==> src/rtl/ser_pkg.sv <==
// ser_pkg: shared state type and widths for the 4-bit serializer
package ser_pkg;
    localparam int WORD_BITS = 4;
    localparam int SEL_W = 2;
    typedef enum logic {IDLE, SHIFT} state_t;
endpackage

==> src/rtl/ser_sel_cnt.sv <==
// ser_sel_cnt: 2-bit wrapping bit-select counter with sync clear and enable
module ser_sel_cnt
    import ser_pkg::*;
(
    input  logic             clk,
    input  logic             rst,
    input  logic             clr,
    input  logic             en,
    output logic [SEL_W-1:0] cnt
);
    always_ff @(posedge clk)
        if (rst || clr) cnt <= '0;
        else if (en) cnt <= cnt + 1'b1;
endmodule

==> src/rtl/serializer_ctrl.sv <==
// serializer_ctrl: double-buffered 4-bit word serializer driving a 4:1 mux
module serializer_ctrl
    import ser_pkg::*;
#(
    parameter bit LSB_FIRST = 1
) (
    input  logic                 clk,
    input  logic                 rst,
    input  logic [WORD_BITS-1:0] in_data,
    input  logic                 in_valid,
    output logic                 in_ready,
    output logic [WORD_BITS-1:0] mux_data,
    output logic [SEL_W-1:0]     mux_sel,
    output logic                 mux_en,
    output logic                 word_start,
    output logic                 underrun
);
    state_t state, state_nxt;
    logic [WORD_BITS-1:0] cur_word, nxt_word;
    logic nxt_valid, accept, shift, last;
    logic [SEL_W-1:0] cnt;
    ser_sel_cnt u_cnt (.clk(clk), .rst(rst), .clr(!shift), .en(shift), .cnt(cnt));
    assign shift = state == SHIFT;
    assign last = shift && (&cnt);
    assign in_ready = !shift || !nxt_valid;
    assign accept = in_valid && in_ready;
    assign mux_en = shift;
    assign mux_data = cur_word;
    assign mux_sel = shift ? (LSB_FIRST ? cnt : ~cnt) : '0;
    assign word_start = shift && cnt == '0;
    assign underrun = last && !nxt_valid && !accept;
    always_comb
        state_nxt = shift ? (underrun ? IDLE : SHIFT) : (accept ? SHIFT : IDLE);
    always_ff @(posedge clk)
        if (rst) state <= IDLE;
        else state <= state_nxt;
    // an empty next buffer at the last bit lets a fresh word go straight to cur_word
    always_ff @(posedge clk)
        if (rst) begin
            cur_word <= '0;
            nxt_word <= '0;
            nxt_valid <= 1'b0;
        end else if (!shift || (last && !nxt_valid)) begin
            if (accept) cur_word <= in_data;
        end else if (last) begin
            cur_word <= nxt_word;
            nxt_valid <= accept;
            if (accept) nxt_word <= in_data;
        end else if (accept) begin
            nxt_word <= in_data;
            nxt_valid <= 1'b1;
        end
endmodule

==> config.mk <==
export PLATFORM = asap7
export DESIGN_NAME = serializer_ctrl
export DESIGN_NICKNAME = d
export VERILOG_FILES = /design/src/rtl/ser_pkg.sv /design/src/rtl/ser_sel_cnt.sv /design/src/rtl/serializer_ctrl.sv
export SDC_FILE = /design/constraint.sdc
export NUM_CORES = 1
export LEC_CHECK = 0
export BUFFER_PORTS_ARGS = -buffer_cell BUFx2_ASAP7_75t_R
export CAP_MARGIN = 20
export CORE_AREA = 1.5 1.5 5.6 5.8
export CORNER = TC
export CTS_CLUSTER_DIAMETER = 40
export CTS_CLUSTER_SIZE = 10
export DETAILED_ROUTE_END_ITERATION = 10
export DIE_AREA = 0 0 7.1 7.3
export HOLD_SLACK_MARGIN = 12.0
export PLACE_DENSITY = 0.85
export SLEW_MARGIN = 20
export SYNTH_ARGS = -nofsm -noshare
export SYNTH_HDL_FRONTEND = slang
export SYNTH_SLANG_ARGS = --single-unit
==> constraint.sdc <==
# times in ps, capacitances in fF
create_clock -name clk -period 520 [get_ports clk]
set_input_delay 0 -clock clk [delete_from_list [all_inputs] [get_ports clk]]
set_output_delay 0 -clock clk [all_outputs]
set_load 3 [all_outputs]
==> metrics.md, run 1 <==
| Metric | Value |
|---|---|
| Status | completed |
| Inst Count DP | 109 |
| Critical-path maximum fanout | 6 |
| Die Footprint | 51.8 um^2 |
| DRC Markers | 0 |
| Max-cap viol count | 0 |
| #FFs+latches synth | 12 |
| Post-synth top cells | DFFHQNx1 (12), INVx1 (9), NAND2x1 (8), NOR2x1 (8) |
| Most frequent cell after synthesis | DFFHQNx1 |
| Overall power | 0.0584 mW |
| Share of layout cells above drive strength 1 | 50.5% |
| Area Overhead vs Synth | 32.5% |
| Final period util | 44.3% |
| Post-synth top area share | 41.1% |
| Gpl congestion | 0.469 |
| RSZ-0062 raised after global routing | no |
| Die Ht | 7.30 um |
| GRT Util Overall | 3.97% |
| Horiz. Die Dim | 7.10 um |
| Slowest CP cell | DFFHQNx1 |
| Wire length of the first global-routing pass | 255 um |
| First drt pass iteration count | 2 |
| H-tree depth | 1 |
| Worst Path Arrival | 231 ps |
| Core Region | 16.4 um^2 |
| FF+latch area | 3.50 um^2 |
| Max_slew headroom | 76.5% |
| Worst-Skew Late Latency | 41 ps |
| M2 Usage GRT | 7.68% |
| Critical path startpoint category | register |
| Synth Instances | 67 |
| Worst Skew | 2.99 ps |
| Critical Path Sink Type | output pin |
| Reg clk slew, reported paths | 22 ps |
| Clk Tree Root Cell | BUFx2 |
| DR iter-0 viols | 10 |
| Grt ovf | 0 |
| Synth top area cells | DFFHQNx1 (41%), NAND2x1 (8.2%), NOR2x1 (8.2%), OA211x2 (6.8%), AO32x1 (5.5%) |
| Warnings from Yosys | 1 |
| LEAKAGE | 9.28 nW |
| Routed vias/inst | 5.20 |
| Cell Chain, Critical Path | OR2x2 -> OR4x2 -> INVx1 -> BUFx2 |
| Worst Max-Slew Pin Slew | 75.3 ps |
| CTS tree | built |
| I/O Buffers | 16 |
| Syn avg cell area | 0.127 um^2 |
| Final Non-Filler Cells | 125 |
| Worst Path Class, Setup | reg2out |
| Setup_tns | 0 ps |
| Worst hold path type | in2reg |
| Antenna-violating nets left | 0 |
| Cell Rows | 15 |
| Ys flop type | DFFHQNx1 |
| Longest Clk Path Bufs | 2 |
| Slew Viols, Final | 0 |
| Dominant cell type by area after synthesis | DFFHQNx1 |
| PD cells | 5180 nW/um^2 |
| Register area share after synthesis | 41.1% |
| Nets@finish | 104 |
| Max stage delay on crit path | 74 ps |
| Wire per inst | 1.21 um |
| Max Clock Freq | 4.34 GHz |
| Post-DP HPWL | 113 um |
| Yosys cell types | 19 |
| Initial Utilization | 51.9% |
| Post-Syn Nets | 74 |
| Fin. Hold Viols | 0 |
| GR M4 Demand/Resource | 1.14% |
| Largest net degree at the start of global routing | 10 |
| Ys async rst share | 0% |
| M3 GRT Util | 7.19% |
| Vias | 650 |
| Multi-input gate area | 4.13 um^2 |
| Post-CTS sizing | 0 |
| Sink Count | 12 |
| Reg2reg setup slack | 297 ps |
| Vias in the first global route | 637 |
| # fillers | 101 |
| Antenna diodes | 0 |
| Aggregate routed wire length | 151 um |
| CTS Buf Count | 3 |
| Mapped Area | 8.52 um^2 |
| Setup violators final | 0 |
| Min Tclk post-route | 231 ps |
| Worst endpoint required time | 520 ps |
| Ports | 17 |
| Gr busiest metal | M2 |
| Worst vdd ir | 1090 uV |
[flip-flops by register name (all words and copies together), names as in the netlist]
signal	flops
u_cnt.cnt	2
mux_data	4
mux_en	1
nxt_valid	1
nxt_word	4
[power by group]
group / total, mW / internal [mW] / switching (mW)
Combinational: 0.0124 / 0.00665 / 0.00579
Sequential: 0.0315 / 0.0296 / 0.00188
Clock: 0.0145 / 0.00597 / 0.00855
Total: 0.0584 / 0.0422 / 0.0162
[path summary, 6_finish.rpt]
path                                                start                        to  depth (start not counted)
worst max-delay path            u_cnt.cnt[0]$_SDFFE_PP0P_                  underrun                          4
worst min-delay path                                  rst  mux_data[3]$_SDFFE_PP0P_                          4
worst max register to register  u_cnt.cnt[0]$_SDFFE_PP0P_  nxt_word[0]$_SDFFE_PP0P_                          4
worst min register to register   mux_data[3]$_SDFFE_PP0P_  mux_data[3]$_SDFFE_PP0P_                          2
[stage by stage]
step | worst slack [ps] | util, % | hold slack (ps) | instance area [um^2]
CTS | 290 | 68.8 | 13.0 | 11.3
floorplan | 307 | - | 10.9 | 8.51
global route | 283 | 68.8 | 13.3 | 11.3
global placement | 299 | 61.7 | 32.2 | 10.1
finish | 289 | 68.8 | 13.2 | 11.3
detailed placement | 299 | 61.7 | 32.1 | 10.1
[area by class of cell]
cell class,count,share of cell area [%]
Timing Repair Buffer,29,18.7
Tap cell,30,7.75
Multi-Input combinational cell,41,36.6
Clock buffer,3,1.94
Inverter,10,4.01
Sequential cell,12,31.0
[what timing repair did]
action	4_1_cts	5_1_grt
setup buffers	0	0
hold endpoints to repair	11	0
hold buffers	13	0
[cells in the final DEF, fill, tap and decap left out, drive strengths merged]
master  count
BUF        32
DFFHQN     12
INV        10
NOR2        8
NAND2       8
OR2         6
OA211       5
AO32        4
AND3        2
OA21        2
OR4         2
AO22        1
XNOR2       1
OR3         1
AO21        1
[cells by family after synthesis]
group | synth area share, %
AOI/OAI and AO/OA | 17.3
and+or+nand+nor | 29.3
xor gates and xnor gates | 1.88
buffers and inverters | 10.4
DFF | 41.1
[per-layer routing]
metal  wire length, um  up-vias  part of all wire [%]
M7                   0        -                     0
M4                  11       15                   7.3
M6                   0        0                     0
M5                  12        0                   7.9
M1                   -      277                     -
M2                  60      319                    40
M3                  67       39                    44
[worst max-delay path: cells and delay by family, from the launching register on]
kind / cells / cell delay, ps
and+or+nand+nor: 2 / 82
buffers and inverters: 2 / 32
DFF: 1 / 74
No activity file was read; power rests on OpenSTA's default activity.
==> run 2: changes to the inputs <==
- ABC_AREA: default -> 1
- CORE_AREA: 1.5 1.5 5.6 5.8 -> default
- CORE_MARGIN: default -> 1.5
- CORE_UTILIZATION: default -> 53
- DIE_AREA: 0 0 7.1 7.3 -> default
- PLACE_DENSITY: 0.85 -> 0.84
- clock period: 520 -> 240 ps (I/O delays scaled with it)
==> metrics.md, run 2 <==
| Metric | Value |
|---|---|
| Mapped Area | 10.5 um^2 (+24%) |
| Commonest non-fill, non-tap cell in the layout | BUFx2 |
| WL M3 | 93 um (+39%) |
| Aggregate routed wire length | 183 um (+21%) |
| Clk Tree Root Cell | BUFx2 |
| Final period util | 94.4% |
| Max stage delay on crit path | 63 ps (-12 ps) |
| Gpl congestion | 0.484 (+3.0%) |
| Post-synth top area share | 33.2% (-7.9 points) |
| Ys flop type | DFFHQNx1 |
| Worst Path Arrival | 259 ps (+28 ps) |
| WHS | 15.8 ps (+2.56 ps) |
| Worst Max-Slew Pin Slew | 90.5 ps (+15.2 ps) |
| Post-Syn Nets | 92 (+24%) |
| Final core utilization | 72.2% (+3.4 points) |
| Horiz. Die Dim | 7.46 um (+5.1%) |
| Critical-path maximum fanout | 9 (+3) |
| Max-cap viol count | 0 (unchanged) |
| Sink Count | 12 (unchanged) |
| I/O Buffers | 16 (unchanged) |
| Final Non-Filler Cells | 151 (+21%) |
| First drt pass iteration count | 2 (unchanged) |
| Routed vias/inst | 5.11 (-1.8%) |
| Commonest non-fill, non-tap cells in the layout | BUFx2 (32), INVx1 (14), OAI21x1 (14) |
| PD cells | 10700 nW/um^2 (+110%) |
| FF+latch area | 3.51 um^2 (+0.42%) |
| M4 WL | 12 um (+9.1%) |
| Wire per inst | 1.21 um (+0.32%) |
| Multi-input gate area | 5.45 um^2 (+32%) |
| Die Ht | 7.46 um (+2.2%) |
| Worst Path Class, Setup | reg2reg |
| Area Overhead vs Synth | 31.0% |
| RSZ-0062 raised after global routing | no |
| Min Tclk post-route | 226 ps |
| Largest net degree at the start of global routing | 10 (unchanged) |
| Post-synth top cells | INVx1 (14), OAI21x1 (14), DFFHQNx1 (12), AOI21x1 (9), NAND2x1 (9) |
| Final instance area | 13.8 um^2 (+22%) |
| Post-place setup slack | 12.8 ps (-286 ps) |
| Vias | 771 (+19%) |
| CTS Buf Count | 3 (unchanged) |
| H-tree depth | 1 (unchanged) |
| Synth Instances | 85 (+27%) |
| Cell Rows | 16 (+1) |
| LEAKAGE | 11.1 nW (+20%) |
| Overall power | 0.147 mW (+150%) |
| Instance area after placement | 12.4 um^2 (+22%) |
| Max Clock Freq | 4.42 GHz |
| Share of layout cells above drive strength 1 | 40.3% (-10 points) |
| Reg clk slew, reported paths | 23 ps (about the same) |
| Antenna diodes | 0 (unchanged) |
| Max_slew headroom | 71.7% (-4.7 points) |
| Yosys cell types | 16 (-3) |
| Critical path startpoint category | register |
| Synth top area cells | DFFHQNx1 (33%), OAI21x1 (15%), AOI21x1 (10%), NAND2x1 (7.5%), NAND3x1 (6.1%) |
| Worst endpoint required time | 272 ps (-248 ps) |
| Slew Viols, Final | 0 (unchanged) |
| Setup violators final | 0 (unchanged) |
| Longest Clk Path Bufs | 2 (unchanged) |
| Fin. Hold Viols | 0 (unchanged) |
| Dominant cell type by area after synthesis | DFFHQNx1 |
| #FFs+latches synth | 12 (unchanged) |
| Register area share after synthesis | 33.2% (-7.9 points) |
| M2 WL | 69 um (+15%) |
| DR iter-0 viols | 15 (+5) |
| Ys async rst share | 0% (unchanged) |
| GRT Util Overall | 4.34% (+0.37 points) |
| Worst Skew | 2.60 ps (-0.388 ps) |
| Initial Utilization | 55.1% (+3.2 points) |
| Die Footprint | 55.6 um^2 (+7.3%) |
| DRC Markers | 0 (unchanged) |
| Status | completed |
| Nets@finish | 127 (+22%) |
| Vias in the first global route | 789 (+24%) |
| Worst hold path type | in2reg |
| Inst Count DP | 133 (+22%) |
| Grt ovf | 0 (unchanged) |
| Ports | 17 (unchanged) |
| PnR worst setup slack | 13.5 ps (-276 ps) |
| Core Region | 19.1 um^2 (+17%) |
| Cell Chain, Critical Path | BUFx3 -> INVx8 -> OAI21x1 -> BUFx6f -> NOR2x2 -> NAND2x1 -> AOI21x1 -> BUFx2 |
| Warnings from Yosys | 1 (unchanged) |
| CTS tree | built |
| Worst-Skew Late Latency | 40 ps (about the same) |
| Wire length of the first global-routing pass | 324 um (+27%) |
| Syn avg cell area | 0.124 um^2 (-2.4%) |
| Setup_tns | 0 ps (unchanged) |
| Antenna-violating nets left | 0 (unchanged) |
| Post-DP HPWL | 143 um (+26%) |
| Slowest CP cell | DFFHQNx2 |
| Critical Path Sink Type | register |
| # fillers | 107 (+5.9%) |
| Worst vdd ir | 3610 uV (+230%) |
run 2: cell types whose count changed in the layout (fill, tap and decap cells not counted), moves of 3 or more:
cell	change
OAI21x1	+14
AOI21x1	+9
INVx1	+5
NOR2x1	-5
OA211x2	-5
OR2x2	-5
AO32x1	-4
INVx2	+4
NAND3x1	+4
BUFx3	+3
run 2: timing repair:
action | 4_1_cts | 5_1_grt
setup buffers | 1 | 0
hold endpoints to repair | 11 | 0
gates resized for setup | 1 | 1
endpoints found under the setup margin | 1 | 1
gates cloned | 0 | 0
hold buffers | 13 | 0
run 2: critical path: cells and delay by family, from the launching register on:
| kind | cells | cell delay (ps) |
|---|---|---|
| compound gates | 2 | 29 |
| buf+inv | 4 | 90 |
| flops | 1 | 63 |
| simple gates | 2 | 33 |
run 2: worst paths after layout:
| check | startpoint | endpoint | slack [ps] | cells past startpoint |
|---|---|---|---|---|
| worst min register to register | nxt_word[3]$_SDFFE_PP0P_ | nxt_word[3]$_SDFFE_PP0P_ | 67 | 3 |
| worst max-delay path | mux_en$_SDFF_PP0_ | nxt_word[1]$_SDFFE_PP0P_ | 14 | 8 |
| worst max register to register | mux_en$_SDFF_PP0_ | nxt_word[1]$_SDFFE_PP0P_ | 14 | 8 |
| worst min-delay path | in_valid | nxt_valid$_SDFFE_PP0P_ | 16 | 4 |
run 2: area by class of cell:
| class | instances | share of cell area (%) |
|---|---|---|
| clock buffer | 4 | 2.43 |
| inverter | 20 | 7.60 |
| multi-input combinational | 50 | 39.5 |
| sequential | 12 | 25.4 |
| tap | 32 | 6.76 |
| timing repair buffer | 33 | 18.3 |
run 2: report_power, final:
| part | internal [mW] | switching [mW] |
|---|---|---|
| sequential | 0.0638 | 0.00292 |
| combinational | 0.0161 | 0.0243 |
| clock | 0.0204 | 0.0196 |
| total | 0.100 | 0.0468 |
run 2: kinds of logic (layout without fill, tap and decap cells):
kind of cell / after synthesis / after routing / share of synthesized area, %
flip-flops: 12 / 12 / 33.2
buffers and inverters: 23 / 57 / 15.6
AND/OR/NAND/NOR: 25 / 25 / 24.1
AO/OA/AOI/OAI: 25 / 25 / 27.1
run 2: metal layers:
metal | up-vias | global-route usage (%) | part of all wire [%]
M6 | 0 | 0 | 0
M3 | 27 | 9.15 | 51
M5 | 0 | 1.69 | 3.8
M2 | 401 | 8.19 | 38
M4 | 10 | 2.03 | 6.6
M7 | - | 0 | 0
M1 | 333 | - | -
==> run 3: changes to the inputs <==
- BUFFER_PORTS_ARGS: -buffer_cell BUFx2_ASAP7_75t_R -> default
- CORE_UTILIZATION: 53 -> 60
- DONT_BUFFER_PORTS: default -> 1
- SETUP_SLACK_MARGIN: default -> 15.0
==> metrics.md, run 3 (synthesis results as in run 2) <==
| Metric | Value |
|---|---|
| Final period util | 92.7% (-1.6 points) |
| DRC Markers | 0 (unchanged) |
| M3 GRT Util | 11.9% (+2.8 points) |
| Worst Skew | 2.72 ps (+0.120 ps) |
| Worst-Skew Late Latency | 41 ps (about the same) |
| Fin. Hold Viols | 0 (unchanged) |
| Clk Tree Root Cell | BUFx2 |
| Worst r2r src | mux_en$_SDFF_PP0_ |
| GRT Util Overall | 5.61% (+1.3 points) |
| Critical path startpoint category | register |
| Worst hold path type | in2reg |
| H-tree depth | 1 (unchanged) |
| WL M3 | 113 um (+22%) |
| PnR worst setup slack | 17.5 ps (+3.91 ps) |
| Core Region | 16.8 um^2 (-12%) |
| Wire per inst | 1.45 um (+19%) |
| CTS Buf Count | 3 (unchanged) |
| Critical-path maximum fanout | 3 (-6) |
| Worst Hold Depth | 4 (unchanged) |
| Reg2reg setup slack | 20 ps (+6 ps) |
| Reg2reg end | mux_data[0]$_SDFFE_PP0P_ |
| Antenna-violating nets left | 0 (unchanged) |
| Wire length of the first global-routing pass | 361 um (+11%) |
| Post-place setup slack | 0.803 ps (-12.0 ps) |
| Grt ovf | 0 (unchanged) |
| M2 WL | 75 um (+8.7%) |
| Sink Count | 12 (unchanged) |
| CTS tree | built |
| Critical Path Sink Type | output pin |
| Worst vdd ir | 2930 uV (-19%) |
| Die Footprint | 51.7 um^2 (-7.1%) |
| Longest Clk Path Bufs | 2 (unchanged) |
| Max-cap viol count | 0 (unchanged) |
| Min Tclk post-route | 223 ps (-3.91 ps) |
| Register-to-Register Path Depth | 7 (-1) |
| RSZ-0062 raised after global routing | yes |
| Worst Path Arrival | 223 ps (-36 ps) |
| Worst hold start | in_valid |
| Worst Path Class, Setup | reg2out |
| Cell Rows | 15 (-1) |
| Antenna diodes | 0 (unchanged) |
| LEAKAGE | 11.9 nW (+7.4%) |
| M2 Usage GRT | 10.5% (+2.3 points) |
| Aggregate routed wire length | 217 um (+19%) |
| Nets@finish | 128 (+0.79%) |
| Worst Max-Slew Pin Slew | 59.7 ps (-30.8 ps) |
| Setup violators final | 0 (unchanged) |
| Commonest non-fill, non-tap cells in the layout | BUFx2 (21), INVx1 (14), OAI21x1 (14) |
| Status | completed |
| Gr busiest metal | M3 |
| Max Clock Freq | 4.49 GHz (+1.8%) |
| GR M4 Demand/Resource | 2.37% (+0.35 points) |
| Gpl congestion | 0.493 (+2.0%) |
| Initial Utilization | 62.6% (+7.5 points) |
| Share of layout cells above drive strength 1 | 40.8% (+0.50 points) |
| Reg clk slew, reported paths | 24 ps (about the same) |
| Die Ht | 7.19 um (-3.6%) |
| Slew Viols, Final | 0 (unchanged) |
| Commonest non-fill, non-tap cell in the layout | BUFx2 |
| Post-DP HPWL | 142 um (-0.98%) |
| Area Overhead vs Synth | 33.2% |
| Setup_tns | 0 ps (unchanged) |
| Vias | 823 (+6.7%) |
| Vias in the first global route | 847 (+7.4%) |
| Max_slew headroom | 81.4% (+9.6 points) |
| PD cells | 10700 nW/um^2 (+0.70%) |
| Worst endpoint required time | 240 ps (-32 ps) |
| Min-Delay Endpoint | nxt_valid$_SDFFE_PP0P_ |
| I/O Buffers | 0 (-16) |
| Routed vias/inst | 5.49 (+7.5%) |
| M4 WL | 18 um (+50%) |
| First drt pass iteration count | 2 (unchanged) |
| Largest net degree at the start of global routing | 8 (-2) |
| Ports | 17 (unchanged) |
| DR iter-0 viols | 12 (-3) |
| Horiz. Die Dim | 7.19 um (-3.6%) |
run 3: changes by cell type in the layout (fill, tap and decap cells not counted), sizes merged:
cell | before | now
BUF | 37 | 38
run 3: area by class of cell:
cell class | count | area [um^2]
sequential | 12 | 3.51
fill | 79 | 2.80
multi-input combinational | 50 | 5.41
timing repair buffer | 34 | 2.86
clock buffer | 4 | 0.335
inverter | 20 | 1.05
tap | 30 | 0.875
run 3: metal layers:
layer,up-vias,part of all wire (%)
M7,-,0
M6,0,0
M5,0,4.1
M4,15,8.3
M3,42,52
M2,431,35
M1,335,-
run 3: worst max-delay path by stage:
stage                      startpoint                        to  slack, ps
finish              mux_en$_SDFF_PP0_                  underrun         17
global route        mux_en$_SDFF_PP0_                  underrun         11
CTS                 mux_en$_SDFF_PP0_                  underrun         14
detailed placement  mux_en$_SDFF_PP0_  mux_data[0]$_SDFFE_PP0P_        0.8
global placement    mux_en$_SDFF_PP0_  mux_data[0]$_SDFFE_PP0P_          7
floorplan           mux_en$_SDFF_PP0_  mux_data[0]$_SDFFE_PP0P_         15
run 3: report_power, final:
part | leakage (nW) | switching [mW] | total, mW | internal [mW]
logic | 8.84 | 0.0246 | 0.0428 | 0.0182
clock network | 0.341 | 0.0203 | 0.0407 | 0.0204
registers | 2.74 | 0.00343 | 0.0672 | 0.0638
run 3: timing repair:
action,CTS,global route
endpoints found under the setup margin,6,8
resized for setup,1,5
hold buffers,19,0
setup buffers,5,4
pin swaps,0,1
endpoints found under the hold margin,12,0
run 3: through the flow:
stage               utilization [%]  hold slack, ps  instance area [um^2]  power (mW)  std cells
floorplan                         -            9.45                  10.5      0.0990         85
global placement               67.4           -3.67                  11.3      0.0986        118
detailed placement             67.4           -2.99                  11.3      0.0989        118
CTS                            80.6            15.1                  13.6       0.147        146
global route                   83.4            15.3                  14.0       0.155        150
finish                         83.4            15.0                  14.0       0.151        150
run 3: worst max-delay path, stage by stage, from the launching register on:
cell and delay, ps:
DFFHQNx2 81, BUFx6f 29, NOR2x1 13, AND2x2 24, AND3x2 34
